$ cat config.mk
export PLATFORM = asap7
export DESIGN_NAME = fir_decimate_requant
export DESIGN_NICKNAME = d
export VERILOG_FILES = /design/src/rtl/fir_decimate_requant.sv
export SDC_FILE = /design/constraint.sdc
export NUM_CORES = 1
export LEC_CHECK = 0
export BUFFER_PORTS_ARGS = -buffer_cell BUFx2_ASAP7_75t_R
export CAP_MARGIN = 5
export CORE_MARGIN = 1.5
export CORE_UTILIZATION = 45
export CORNER = TC
export CTS_CLUSTER_DIAMETER = 8
export CTS_CLUSTER_SIZE = 25
export DETAILED_ROUTE_END_ITERATION = 7
export GPL_ROUTABILITY_DRIVEN = 1
export SKIP_LAST_GASP = 1
export SLEW_MARGIN = 40
export SYNTH_ARGS = -nofsm -noshare
export SYNTH_HDL_FRONTEND = slang
export SYNTH_SLANG_ARGS = --single-unit
$ cat constraint.sdc
# times in ps, capacitances in fF
create_clock -name clk -period 865 [get_ports clk]
set_input_delay 173 -clock clk [delete_from_list [all_inputs] [get_ports clk]]
set_output_delay 173 -clock clk [all_outputs]
set_load 5 [all_outputs]
$ cat src/rtl/fir_decimate_requant.sv
// fir_decimate_requant
//
// Integrate-and-dump decimator behind the FIR filters. Every DECIM enabled
// input samples are summed, the sum is rounded (half toward +inf), shifted
// right by SHIFT, saturated to OUT_W bits and pushed into a small FIFO that
// feeds a valid/ready consumer.
//
// Ports:
//   clk                rising-edge clock
//   reset              asynchronous active-low reset
//   incoming_signal_y  signed full-precision FIR sample (IN_W)
//   sample_en          incoming_signal_y is valid this cycle
//   out_data           FIFO head (holds last popped value when empty)
//   out_valid          FIFO not empty
//   out_ready          consumer accepts out_data this cycle
//   fifo_level         FIFO occupancy
//   drop_count         results lost to a full FIFO, saturating
//   sat_flag           sticky: some result was clipped
module fir_decimate_requant #(
  parameter int IN_W       = 32,
  parameter int OUT_W      = 16,
  parameter int DECIM      = 4,
  parameter int SHIFT      = 2,
  parameter int FIFO_DEPTH = 4
) (
  input  logic                          clk,
  input  logic                          reset,
  input  logic signed [IN_W-1:0]        incoming_signal_y,
  input  logic                          sample_en,
  output logic signed [OUT_W-1:0]       out_data,
  output logic                          out_valid,
  input  logic                          out_ready,
  output logic [$clog2(FIFO_DEPTH):0]   fifo_level,
  output logic [15:0]                   drop_count,
  output logic                          sat_flag
);

  localparam int PH_W  = $clog2(DECIM);
  localparam int ACC_W = IN_W + PH_W;
  localparam int AW    = $clog2(FIFO_DEPTH);
  localparam int LW    = AW + 1;

  localparam logic [PH_W-1:0]      PH_LAST = PH_W'(DECIM - 1);
  localparam logic signed [ACC_W:0] RND    = (ACC_W+1)'(1) <<< (SHIFT - 1);
  localparam logic signed [OUT_W-1:0] OUT_MAX = {1'b0, {(OUT_W-1){1'b1}}};
  localparam logic signed [OUT_W-1:0] OUT_MIN = {1'b1, {(OUT_W-1){1'b0}}};

  // ---------------------------------------------------------------------------
  // Integrate and dump
  // ---------------------------------------------------------------------------
  logic [PH_W-1:0]         phase_q, phase_d;
  logic signed [ACC_W-1:0] acc_q, acc_d;
  logic signed [ACC_W-1:0] dump_sum_q, dump_sum_d;
  logic                    dump_v_q, dump_v_d;
  logic signed [ACC_W-1:0] x_ext;

  always_comb begin
    x_ext      = {{PH_W{incoming_signal_y[IN_W-1]}}, incoming_signal_y};
    phase_d    = phase_q;
    acc_d      = acc_q;
    dump_sum_d = dump_sum_q;
    dump_v_d   = 1'b0;
    if (sample_en) begin
      if (phase_q == '0) begin
        acc_d = x_ext;
      end else begin
        acc_d = acc_q + x_ext;
      end
      if (phase_q == PH_LAST) begin
        dump_sum_d = acc_q + x_ext;
        dump_v_d   = 1'b1;
        phase_d    = '0;
      end else begin
        phase_d = phase_q + PH_W'(1);
      end
    end
  end

  // ---------------------------------------------------------------------------
  // Round, shift, saturate
  // ---------------------------------------------------------------------------
  logic signed [ACC_W:0]   rnd_sum;
  logic signed [ACC_W:0]   r;
  logic                    sat_hi, sat_lo;
  logic signed [OUT_W-1:0] result;

  always_comb begin
    // One extra bit so adding the rounding constant can never wrap.
    rnd_sum = {dump_sum_q[ACC_W-1], dump_sum_q} + RND;
    r       = rnd_sum >>> SHIFT;
    // Value fits in OUT_W only if all bits from OUT_W-1 upward match the sign.
    sat_hi  = ~r[ACC_W] & (|r[ACC_W-1:OUT_W-1]);
    sat_lo  = r[ACC_W] & ~(&r[ACC_W-1:OUT_W-1]);
    if (sat_hi) begin
      result = OUT_MAX;
    end else if (sat_lo) begin
      result = OUT_MIN;
    end else begin
      result = r[OUT_W-1:0];
    end
  end

  // ---------------------------------------------------------------------------
  // Output FIFO
  // ---------------------------------------------------------------------------
  logic signed [OUT_W-1:0] mem_q [FIFO_DEPTH];
  logic signed [OUT_W-1:0] mem_d [FIFO_DEPTH];
  logic [AW-1:0]           wr_ptr_q, wr_ptr_d;
  logic [AW-1:0]           rd_ptr_q, rd_ptr_d;
  logic [AW-1:0]           rd_ptr_nxt;
  logic [LW-1:0]           level_q, level_d;
  logic signed [OUT_W-1:0] out_data_q, out_data_d;
  logic [15:0]             drop_q, drop_d;
  logic                    sat_q, sat_d;
  logic                    fifo_full, fifo_empty;
  logic                    push, pop, drop;

  always_comb begin
    fifo_full  = (level_q == LW'(FIFO_DEPTH));
    fifo_empty = (level_q == '0);
    pop        = ~fifo_empty & out_ready;
    // A full FIFO still takes the result when the head leaves in the same cycle.
    push       = dump_v_q & (~fifo_full | pop);
    drop       = dump_v_q & fifo_full & ~pop;
    rd_ptr_nxt = rd_ptr_q + AW'(1);

    mem_d      = mem_q;
    wr_ptr_d   = wr_ptr_q;
    rd_ptr_d   = rd_ptr_q;
    level_d    = level_q;
    out_data_d = out_data_q;
    drop_d     = drop_q;
    sat_d      = sat_q | (dump_v_q & (sat_hi | sat_lo));

    if (push) begin
      mem_d[wr_ptr_q] = result;
      wr_ptr_d        = wr_ptr_q + AW'(1);
    end
    if (pop) begin
      rd_ptr_d = rd_ptr_nxt;
    end

    case ({push, pop})
      2'b10:   level_d = level_q + LW'(1);
      2'b01:   level_d = level_q - LW'(1);
      default: level_d = level_q;
    endcase

    // out_data is a register tracking the head; when the FIFO drains it keeps
    // the value just popped instead of exposing a stale memory slot.
    if (pop) begin
      if (level_q > LW'(1)) begin
        out_data_d = mem_q[rd_ptr_nxt];
      end else if (push) begin
        out_data_d = result;
      end
    end else if (push && fifo_empty) begin
      out_data_d = result;
    end

    if (drop && (drop_q != 16'hFFFF)) begin
      drop_d = drop_q + 16'd1;
    end
  end

  // ---------------------------------------------------------------------------
  // State registers
  // ---------------------------------------------------------------------------
  always_ff @(posedge clk or negedge reset) begin
    if (!reset) begin
      phase_q    <= '0;
      acc_q      <= '0;
      dump_sum_q <= '0;
      dump_v_q   <= 1'b0;
      wr_ptr_q   <= '0;
      rd_ptr_q   <= '0;
      level_q    <= '0;
      out_data_q <= '0;
      drop_q     <= '0;
      sat_q      <= 1'b0;
      for (int i = 0; i < FIFO_DEPTH; i++) begin
        mem_q[i] <= '0;
      end
    end else begin
      phase_q    <= phase_d;
      acc_q      <= acc_d;
      dump_sum_q <= dump_sum_d;
      dump_v_q   <= dump_v_d;
      wr_ptr_q   <= wr_ptr_d;
      rd_ptr_q   <= rd_ptr_d;
      level_q    <= level_d;
      out_data_q <= out_data_d;
      drop_q     <= drop_d;
      sat_q      <= sat_d;
      for (int i = 0; i < FIFO_DEPTH; i++) begin
        mem_q[i] <= mem_d[i];
      end
    end
  end

  assign out_data   = out_data_q;
  assign out_valid  = (level_q != '0);
  assign fifo_level = level_q;
  assign drop_count = drop_q;
  assign sat_flag   = sat_q;

endmodule

---- Yosys cells after proc, flatten, opt, wreduce, memory -nomap -nowiden ----
Index checks and enable logic that the tools add are counted.
operators by class
  add/subtract/negate cells ............... 8
  $lt $le $gt $ge ......................... 4
  eq/ne operators ......................... 6
  multiplexer cells ....................... 17
  bitwise operators ....................... 17
  reductions and logical operators ........ 12
operator list
  cell                                                           number
  two-way mux 16 bit                                             9
  bitwise mux 64 bit                                             1
  adder 34 x 3 -> 35 bit, second input constant                  1
  adder 34 x 32 -> 34 bit                                        1
  two-way mux 34 bit                                             1
  binary-select mux 16 bit (select 2 bit)                        1
  demux 16 bit (select 2 bit)                                    1
  AND reduction 18 bit                                           1
  OR reduction 18 bit                                            1
  adder 16 x 1 -> 16 bit, second input constant                  1
  != test 16 bit, second input constant                          1
  AND 1 bit                                                      7
  adder 2 x 1 -> 2 bit, second input constant                    3
  >= comparator 3 bit, second input constant                     2
  NOT 2 -> 3 bit                                                 2
  one-hot mux 3 bit (2 select lines)                             1
  NOT 1 bit                                                      5
  equality test 2 bit, second input constant                     2
  AND reduction 2 bit                                            2
  nonzero test 2 bit                                             2
  adder 3 x 1 -> 3 bit, second input constant                    1
  equality test 3 bit, second input constant                     1
  greater-than comparator 3 x 1 -> 1 bit, second input constant  1
  logical AND 1 bit                                              3
  other kinds (10)                                               13
storage, ports and cells
  register bits after elaboration ......... 175
  input port bits ......................... 36
  output and inout bits ................... 37

---- Longest topological paths before layout ----
Gate-level depths: netlist (run 1).
  depth in word-level cells ............... 9
  depth in mapped cells ................... 14
  mapped depth without buffers ............ 13

---- Worst setup path before layout (run 1) ----
No wires, ideal clock.
  kind .................................... input-to-reg
  start point ............................. in incoming_signal_y[0]
  end point ............................... reg dump_sum_q[26]
  library setup time ...................... 19.1 ps
  arrival time ............................ 579.2 ps
  required time ........................... 845.9 ps
  slack ................................... 266.7 ps
  stages .................................. 14
  path through ............................ INVx1 NOR2x1 FAx1 INVx1 MAJx2 MAJx2 AO32x1 BUFx2 AO211x2 AO21x1 AND2x2 AO21x1 XOR2x2 AO21x1
on the way
  longest elaborated chain between the ends .. 1
ends and longest elaborated chain
  element                  line  RTL
  start: declaration       28    input logic signed [IN_W-1:0] incoming_signal_y,
  adder 34 x 32 -> 34 bit  70    dump_sum_d = acc_q + x_ext;
  end signal: assignment   187   dump_sum_q <= dump_sum_d;
  end: declaration         53    logic signed [ACC_W-1:0] dump_sum_q, dump_sum_d;
No other way between the ends.
A chain may end at the register's enable or synchronous reset.

---- Final worst setup path (run 1) ----
  start point ............................. reg dump_sum_q[2]
  end point ............................... reg mem_q[48] (netlist bit)
on the way
  longest elaborated chain between the ends .. 7
  elaborated cells on any way between the ends .. 10
  classes of those cells .................. add/sub: 1; mux: 3; bitwise: 4; reduce/logical: 2
ends and longest elaborated chain
  element                         line  RTL
  adder 34 x 3 -> 35 bit (*)      89    rnd_sum = {dump_sum_q[ACC_W-1], dump_sum_q} + RND;
  AND reduction 18 bit            93    sat_lo = r[ACC_W] & ~(&r[ACC_W-1:OUT_W-1]);
  NOT 1 bit                       93
  AND 1 bit                       93
  two-way mux 16 bit              96    end else if (sat_lo) begin
  two-way mux 16 bit (*)          94    if (sat_hi) begin
  bitwise mux 64 bit (*)          136   mem_d[wr_ptr_q] = result;
  end signal: indexed assignment  196   mem_q[i] <= mem_d[i];
  end: declaration                106   logic signed [OUT_W-1:0] mem_q [FIFO_DEPTH];
Mark *: on every way between the ends. The rest lies on a longest branch, timed or not.

==> results of run 1 <==
## cell families (layout without fill, tap and decap cells)
group,after synthesis,count (layout),share of synthesized area
AO/OA/AOI/OAI,374,374,0.253
XOR/XNOR,98,98,0.0896
adder cells (fa/ha/maj),17,17,0.0131
buffers and inverters,180,233,0.0565
flip-flops,174,174,0.376
other,1,174,0.000249
AND/OR/NAND/NOR,404,404,0.211
## registers in the layout (all words and copies together), names as in the netlist
signal      count
out_data       16
mem_q          64
dump_sum_q     33
drop_count     16
rd_ptr_q        2
phase_q         2
wr_ptr_q        2
acc_q          34
fifo_level      3
sat_flag        1
dump_v_q        1
## worst max-delay path: stages, from the launching register on
cell and delay [ps]:
DFFASRHQNx1 78, OR5x1 64, OR5x1 69, OR3x1 55, OR3x1 38, OA21x2 27, OA211x2 31, AND5x1 25
AOI21x1 72, NOR2x1 121, AOI22x1 35
## where the power goes
group	switching, mW	total, mW	internal [mW]	leakage, nW
clock	0.0950	0.193	0.0980	6.87
combinational	0.464	0.926	0.462	95.0
sequential	0.107	0.492	0.385	32.4
total	0.665	1.61	0.945	134
## layer usage
metal	track usage	vias to the layer above	share of wire
M1	-	4610	-
M2	0.213	6933	0.42
M3	0.172	540	0.49
M4	0.0256	56	0.074
M5	0.0196	0	0.018
M6	0	0	0
M7	0	-	0
## layout make-up
class                      instances  area, um2  share of cell area
tap                              144       4.20              0.0214
inverter                         116       5.10              0.0261
tie                              174       7.61              0.0389
sequential                       174       66.0               0.337
clock buffer                      20       3.85              0.0197
timing repair buffer              86       8.15              0.0416
clock inverter                    11       1.40             0.00715
multi-input combinational        893       99.6               0.508
## cells in the final DEF (no fill, tap or decap), types with 5 or more instances in the layout
| cell | count |
|---|---|
| OR2x2 | 37 |
| NAND3x1 | 6 |
| DFFASRHQNx1 | 174 |
| AOI221x1 | 14 |
| AO21x1 | 94 |
| AO22x1 | 13 |
| AND3x1 | 48 |
| AOI21x1 | 37 |
| OR4x1 | 14 |
| OAI21x1 | 30 |
| AO221x1 | 6 |
| OR3x1 | 80 |
| MAJx2 | 16 |
| NOR2x1 | 34 |
| OA22x2 | 15 |
| NAND2x2 | 9 |
| AND2x2 | 94 |
| INVx3 | 5 |
| OA211x2 | 36 |
| XOR2x2 | 26 |
| INVx1 | 115 |
| BUFx3 | 5 |
| XNOR2x2 | 72 |
| BUFx2 | 72 |
| OR5x1 | 6 |
| BUFx10 | 18 |
| TIEHIx1 | 174 |
| OA21x2 | 53 |
| AOI22x1 | 47 |
| NAND2x1 | 68 |
| AO32x1 | 17 |
## synthesized netlist by cell type, types with 26 or more instances
cell	number	area, um2
INVx1	116	5.07
AOI22x1	47	6.85
NOR2x1	34	2.97
XOR2x2	26	4.17
OR2x2	37	3.24
XNOR2x2	72	11.5
OAI21x1	30	3.50
BUFx2	56	4.08
AND2x2	94	8.22
NAND2x1	68	5.95
AND3x1	48	4.20
OA21x2	53	5.41
OA211x2	36	4.20
OR3x1	80	7.00
AOI21x1	37	4.32
AO21x1	94	8.22
DFFASRHQNx1	174	66.0
## worst min path at each step
stage / startpoint / to / slack, ps
floorplan: mem_q[28]$_DFFE_PN0P_ / mem_q[28]$_DFFE_PN0P_ / 54
global placement: mem_q[28]$_DFFE_PN0P_ / mem_q[28]$_DFFE_PN0P_ / 56
detailed placement: mem_q[28]$_DFFE_PN0P_ / mem_q[28]$_DFFE_PN0P_ / 56
CTS: mem_q[28]$_DFFE_PN0P_ / mem_q[28]$_DFFE_PN0P_ / 56
global route: mem_q[35]$_DFFE_PN0P_ / mem_q[35]$_DFFE_PN0P_ / 57
finish: mem_q[28]$_DFFE_PN0P_ / mem_q[28]$_DFFE_PN0P_ / 55
## per-stage QoR
| stage | setup WS [ps] | instances | cell area [um2] | hold slack [ps] |
|---|---|---|---|---|
| floorplan | 267 | 1421 | 183 | 53.9 |
| global placement | 231 | 1579 | 188 | 55.8 |
| detailed placement | 224 | 1579 | 188 | 56.4 |
| CTS | 216 | 1610 | 194 | 55.9 |
| global route | 194 | 1618 | 196 | 57.1 |
| finish | 216 | 1618 | 196 | 55.1 |
==> results.json, run 1 <==
{
  "cts_tree": "built",
  "end_kind": "flip-flop",
  "synth_cell_type_count": 39,
  "maxCapViolCount": 0,
  "r2r-start": "dump_sum_q[2]$_DFFE_PN0P_",
  "setup_viol": 0,
  "drt_iter0_drc": 206,
  "io_buffers": 72,
  "clock_latency_ps": 92,
  "finalCriticalPeriod_ps": 649,
  "ant_nets": 0,
  "rows": 72,
  "num_io_pins": 73,
  "dr_total_vias": 12100,
  "firstDrtPassIters": 4,
  "rr_worst_depth": 10,
  "wl_m3_um": 1810,
  "fin_nets": 1499,
  "cts_htree_levels": 4,
  "power_mw": 1.61,
  "fin_tns_setup_ps": 0,
  "die_w_um": 22.7,
  "crit_type": "flip-flop to flip-flop",
  "die_h_um": 22.7,
  "cts-root-buf": "BUFx4",
  "ir_drop_mv": 2.15,
  "wl_m2_um": 1530,
  "cp_data_required_time_ps": 929,
  "synthesis.area_um2": 175,
  "hold_path.class": "flip-flop to flip-flop",
  "core-area_um2": 383,
  "finClkSkew_ps": 8.21,
  "reg2reg_to": "mem_q[48]$_DFFE_PN0P_",
  "overflow": 0,
  "grt_usage": 0.0879,
  "cts_resized": 0,
  "relSlewSlack": 0.419,
  "startpoint": "dump_sum_q[2]$_DFFE_PN0P_",
  "syn2layout_area_growth_pct": 11.6,
  "ys_seq_area_frac": 0.376,
  "tightest_slew_ps": 186,
  "grt_pass1_vias": 10900,
  "dp_hpwl_um": 2680,
  "grt_setup_unrepaired": "no",
  "diodes": 0,
  "clk_pin_slew_ps": 17,
  "drcViolationCount": 0,
  "fin_util": 0.511,
  "rrSetupSlack_ps": 216,
  "clock_path_buffers": 2,
  "vias_per_cell": 7.50,
  "syn_inst": 1248,
  "hold_depth": 1,
  "status": "finished, final reports clean",
  "ys_seq_elements": 174,
  "max_freq_mhz": 1540,
  "wl_per_cell_um": 2.27,
  "grt_pass1_wl_um": 5780,
  "synth_warnings": 1,
  "start_util": 0.458,
  "p_per_area_nw_per_um2": 8220,
  "drive_gt1_frac": 0.328,
  "postCtsSetupRepairBufs": 0,
  "avgSynthCellArea_um2": 0.141,
  "path_max_fanout": 20,
  "fillCellCount": 2066,
  "async_flop_share": 1.00,
  "hold_buffers": 0,
  "finalWeightedCongestion": 0.552,
  "slew_violations": 0,
  "route.m4.wl_um": 272,
  "drt_wl_total_um": 3680,
  "hold_viol": 0,
  "endpoint": "mem_q[48]$_DFFE_PN0P_",
  "start_kind": "flip-flop",
  "crit_arrival_ps": 713,
  "cts_buffers": 17,
  "fin_crit_sh": 0.750,
  "grt_max_degree": 101,
  "synthFlopType": "DFFASRHQNx1",
  "p_leak_nw": 134,
  "cts.sinks": 174,
  "dieArea_um2": 517
}
(Power assumes the default switching activity.)
==> run 2: changes to the inputs <==
ABC_AREA = 1   (was not set)
clock period = 610 ps   (was 865 ps; I/O delays follow)
==> results.json, run 2 <==
{
  "status": "finished, final reports clean",
  "grt_max_degree": 86,
  "grt_pass1_vias": 11800,
  "wl_m3_um": 1920,
  "synth_top_area_cell": "DFFASRHQNx1",
  "drt_wl_total_um": 3860,
  "fin_crit_sh": 0.789,
  "yosys.area.top_type_share": 0.351,
  "drcViolationCount": 0,
  "holdWs_ps": 45.9,
  "fin_tns_setup_ps": 0,
  "ys_seq_elements": 174,
  "fillCellCount": 2234,
  "final_common_cell": "INVx1",
  "cts_buffers": 17,
  "place_inst": 1812,
  "io_buffers": 72,
  "cts-root-buf": "BUFx4",
  "ir_drop_mv": 2.79,
  "crit_type": "flip-flop to flip-flop",
  "tightest_slew_ps": 178,
  "setup_ws_ps": 129,
  "num_io_pins": 73,
  "hold_path.class": "input pin to asynchronous set/reset pin",
  "grt_usage": 0.0863,
  "diodes": 0,
  "dieArea_um2": 550,
  "cts_tree": "built",
  "hold_buffers": 0,
  "overflow": 0,
  "slew_violations": 0,
  "wl_per_cell_um": 2.09,
  "synth_most_common_cell": "INVx1",
  "synth_cell_type_count": 41,
  "wl_m2_um": 1610,
  "path_max_fanout": 30,
  "firstDrtPassIters": 4,
  "cts_resized": 0,
  "ys_top_cells_by_count": "227 x INVx1, 179 x NOR2x1, 174 x DFFASRHQNx1",
  "end_kind": "flip-flop",
  "synthesis.area_um2": 188,
  "top_register": "mem_q",
  "cts.sinks": 174,
  "cts_htree_levels": 4,
  "fin_util": 0.508,
  "dr_total_vias": 12700,
  "die_w_um": 23.4,
  "start_kind": "flip-flop",
  "p_per_area_nw_per_um2": 11800,
  "clock_path_buffers": 2,
  "vias_per_cell": 6.88,
  "start_util": 0.455,
  "grt_pass1_wl_um": 6150,
  "p_leak_nw": 137,
  "finClkSkew_ps": 7.57,
  "crit_chain": "NOR2x1 -> NAND2x1 -> NOR2x2 -> NAND2x2 -> OR2x2 -> NAND2x1 -> AND2x2 -> NAND2x1 -> NOR2x1 -> AOI21x1 -> BUFx10 -> NOR2x1 -> AOI21x1",
  "syn_inst": 1447,
  "synthFlopType": "DFFASRHQNx1",
  "drive_gt1_frac": 0.229,
  "dp_hpwl_um": 3020,
  "synth_warnings": 1,
  "core-area_um2": 413,
  "ys_seq_area_frac": 0.351,
  "layout_common_cells": "225 x INVx1, 179 x NOR2x1, 174 x DFFASRHQNx1, 174 x TIEHIx1, 123 x NAND2x1",
  "fin_area_um2": 210,
  "pre_cts_slack_ps": 136,
  "setup_viol": 0,
  "postCtsSetupRepairBufs": 0,
  "hold_viol": 0,
  "fin_nets": 1720,
  "synth_area_leaders": "DFFASRHQNx1 35%, NOR2x1 8.3%, OAI21x1 7.6%",
  "crit_arrival_ps": 548,
  "power_mw": 2.47,
  "rows": 75,
  "clock_latency_ps": 91,
  "cp_data_required_time_ps": 677,
  "avgSynthCellArea_um2": 0.130,
  "finalWeightedCongestion": 0.570,
  "clk_pin_slew_ps": 22,
  "post_dp_cell_area_um2": 203,
  "route.m4.wl_um": 248,
  "relSlewSlack": 0.442,
  "drt_iter0_drc": 266,
  "ant_nets": 0,
  "max_freq_mhz": 2080,
  "fin_cells": 1846,
  "largest_reg_flops": 64,
  "die_h_um": 23.4,
  "async_flop_share": 1.00,
  "syn2layout_area_growth_pct": 11.6,
  "cp_slowest_cell": "DFFASRHQNx1",
  "reg_top3": "mem_q: 64 flops, acc_q: 34 flops, dump_sum_q: 33 flops",
  "slowest_delay_ps": 77,
  "finalCriticalPeriod_ps": 481,
  "maxCapViolCount": 0,
  "grt_setup_unrepaired": "no"
}
[run 2: kinds of logic (layout without fill, tap and decap cells)]
logic type,after synthesis,after routing,share of synthesized area
simple gates,487,487,0.245
compound gates,413,413,0.249
buf+inv,278,354,0.0754
flops,174,174,0.351
xor+xnor,92,92,0.0785
fa+ha+maj,2,2,0.00178
other cells,1,174,0.000233
[run 2: where the power goes]
group	internal [mW]	switching, mW	total (mW)	leakage (nW)
sequential	0.566	0.136	0.703	31.4
combinational	0.623	0.864	1.49	98.0
clock	0.136	0.148	0.284	7.22
[run 2: worst paths after layout]
path	from	end	slack, ps	cells after the start
max	dump_sum_q[6]$_DFFE_PN0P_	mem_q[49]$_DFFE_PN0P_	129	13
min	reset	mem_q[7]$_DFFE_PN0P_	46	1
min reg2reg	mem_q[61]$_DFFE_PN0P_	mem_q[61]$_DFFE_PN0P_	55	1
max in group asynchronous	reset	acc_q[20]$_DFFE_PN0P_	399	4
min in group clk	incoming_signal_y[25]	acc_q[25]$_DFFE_PN0P_	51	3
max reg2reg	dump_sum_q[6]$_DFFE_PN0P_	mem_q[49]$_DFFE_PN0P_	129	13
[run 2: area by class of cell]
class | count | area (um2) | area share
well taps | 150 | 4.37 | 0.0208
multi-input cells | 994 | 108 | 0.514
inverters | 228 | 10.0 | 0.0477
clock buffers | 18 | 3.57 | 0.0170
tie cells | 174 | 7.61 | 0.0363
clock inverters | 14 | 2.33 | 0.0111
flip-flops and latches | 174 | 66.0 | 0.314
repair buffers | 94 | 8.09 | 0.0386
[run 2: worst max-delay path, delay by kind of cell, from the launching register on]
kind,cells,cell delay [ps]
AND/OR/NAND/NOR,10,248
flip-flops,1,77
AO/OA/AOI/OAI,2,66
buffers and inverters,1,51
[run 2: routing by layer]
layer | GRT usage | share of wire | vias up
M2 | 0.208 | 0.42 | 7181
M3 | 0.174 | 0.50 | 508
M4 | 0.0186 | 0.064 | 63
M5 | 0.0202 | 0.023 | 0
M7 | 0 | 0 | -
M1 | - | - | 4944
M6 | 0 | 0 | 0
==> run 3: changes to the inputs <==
PLACE_DENSITY = 0.66   (was not set)
clock period = 394 ps   (was 610 ps; I/O delays follow)
==> results.json, run 3 (synthesized netlist as in run 2, its figures left out) <==
{
  "start_kind": "flip-flop",
  "tightest_slew_ps": 163,
  "cts_htree_levels": 4,
  "syn2layout_area_growth_pct": 16.9,
  "fillCellCount": 2235,
  "rr_worst_depth": 14,
  "relSlewSlack": 0.490,
  "clock_latency_ps": 89,
  "hold_viol": 0,
  "fin_cells": 1941,
  "clock_path_buffers": 2,
  "die_w_um": 23.4,
  "drt_iter0_drc": 218,
  "drive_gt1_frac": 0.274,
  "slew_violations": 0,
  "overflow": 0,
  "fin_crit_sh": 1.00,
  "multi_input_area_um2": 108,
  "top_register": "mem_q",
  "p_leak_nw": 154,
  "grt_max_degree": 54,
  "clk_pin_slew_ps": 18,
  "pre_cts_slack_ps": -16.5,
  "ir_drop_mv": 4.61,
  "start_util": 0.455,
  "setup_viol": 5,
  "place_inst": 1887,
  "final_common_cell": "INVx1",
  "dieArea_um2": 550,
  "reg_top3": "mem_q: 64 flops, acc_q: 34 flops, dump_sum_q: 33 flops",
  "drcViolationCount": 0,
  "largest_reg_flops": 64,
  "setup_ws_ps": -1.80,
  "finalWeightedCongestion": 0.566,
  "fin_nets": 1815,
  "cts_buffers": 17,
  "drt_wl_total_um": 3900,
  "max_freq_mhz": 2530,
  "layout_common_cells": "226 x INVx1, 174 x NOR2x1, 174 x DFFASRHQNx1, 174 x TIEHIx1, 122 x OAI21x1",
  "fin_tns_setup_ps": -5.43,
  "cts.sinks": 174,
  "dp_hpwl_um": 3020,
  "holdWs_ps": 11.9,
  "finalCriticalPeriod_ps": 396,
  "cts-root-buf": "BUFx4",
  "maxCapViolCount": 0,
  "end_kind": "flip-flop",
  "seqCellArea_um2": 66.0,
  "core-area_um2": 413,
  "dr_total_vias": 13300,
  "io_buffers": 72,
  "crit_arrival_ps": 462,
  "vias_per_cell": 6.83,
  "grt_pass1_wl_um": 6230,
  "ant_nets": 0,
  "violations": "negative setup slack",
  "firstDrtPassIters": 4,
  "num_io_pins": 73,
  "hold_path.class": "input pin to asynchronous set/reset pin",
  "cp_data_required_time_ps": 461,
  "die_h_um": 23.4,
  "diodes": 0,
  "p_per_area_nw_per_um2": 18200,
  "crit_type": "flip-flop to flip-flop",
  "status": "finished, violations left",
  "wl_per_cell_um": 2.01,
  "grt_setup_unrepaired": "yes",
  "grt_usage": 0.0864,
  "finClkSkew_ps": 6.76,
  "path_max_fanout": 7,
  "grt_pass1_vias": 12200,
  "cts_tree": "built",
  "rows": 75
}
run 3: cell count changes in the layout (fill, tap and decap cells not counted), moves of 2 or more:
cell     delta
NOR2x2      +5
INVx4       -2
NAND2x2     +4
NAND2x1     -4
BUFx6f     +14
BUFx2       +3
NOR2x1      -5
BUFx3      +76
BUFx24      -2
INVx8       -2
BUFx12f     +5
run 3: layer usage:
layer,global-route usage,wire (um),part of all wire
M7,0,0,0
M6,0,0,0
M5,0.0166,66,0.017
M4,0.0193,327,0.084
M3,0.179,1980,0.51
M2,0.205,1520,0.39
run 3: critical path, stage by stage (launching register included):
cell	delay (ps)
DFFASRHQNx1	72
NOR2x1	29
NAND2x1	26
NOR2x2	22
NAND2x2	26
OR2x2	29
NAND2x2	13
AND2x4	21
NAND2x1	10
NOR2x1	13
AOI21x1	14
BUFx6f	27
BUFx12f	24
NOR2x1	25
AOI21x1	17
run 3: cell type report:
cell class | instances | area share
multi-input combinational | 994 | 0.493
sequential | 174 | 0.300
timing repair buffer | 189 | 0.0792
inverter | 228 | 0.0455
tie | 174 | 0.0346
tap | 150 | 0.0199
clock buffer | 20 | 0.0169
clock inverter | 12 | 0.0103
run 3: timing repair:
action                                 4_1_cts  5_1_grt
setup buffers                                8        9
pin swaps                                    5       28
gates cloned                                 3        2
endpoints found under the hold margin        2        0
hold buffers                                 1        0
resized for setup                            4       22
setup endpoints to repair                   75       76
run 3: worst paths after layout:
path                       slack (ps)                       to                       from
min reg2reg                        54    mem_q[55]$_DFFE_PN0P_      mem_q[55]$_DFFE_PN0P_
max                                -2    mem_q[21]$_DFFE_PN0P_  dump_sum_q[6]$_DFFE_PN0P_
min in group clk                   13    acc_q[25]$_DFFE_PN0P_      incoming_signal_y[25]
max in group asynchronous         257    acc_q[21]$_DFFE_PN0P_                      reset
min                                12  out_data[1]$_DFFE_PN0P_                      reset
max reg2reg                        -2    mem_q[21]$_DFFE_PN0P_  dump_sum_q[6]$_DFFE_PN0P_
run 3: power by group:
part	internal [mW]	total (mW)	switching, mW
Sequential	0.877	1.06	0.187
Combinational	1.09	2.49	1.40
Clock	0.212	0.432	0.220
Total	2.18	3.99	1.81
run 3: metrics by stage:
stage | power, mW | instance area (um2) | util
after global routing | 4.15 | 220 | 0.532
after floorplan | 3.10 | 196 | -
after global placement | 3.49 | 210 | 0.509
final | 3.99 | 220 | 0.532
after detailed placement | 3.51 | 210 | 0.509
after CTS | 3.96 | 218 | 0.527
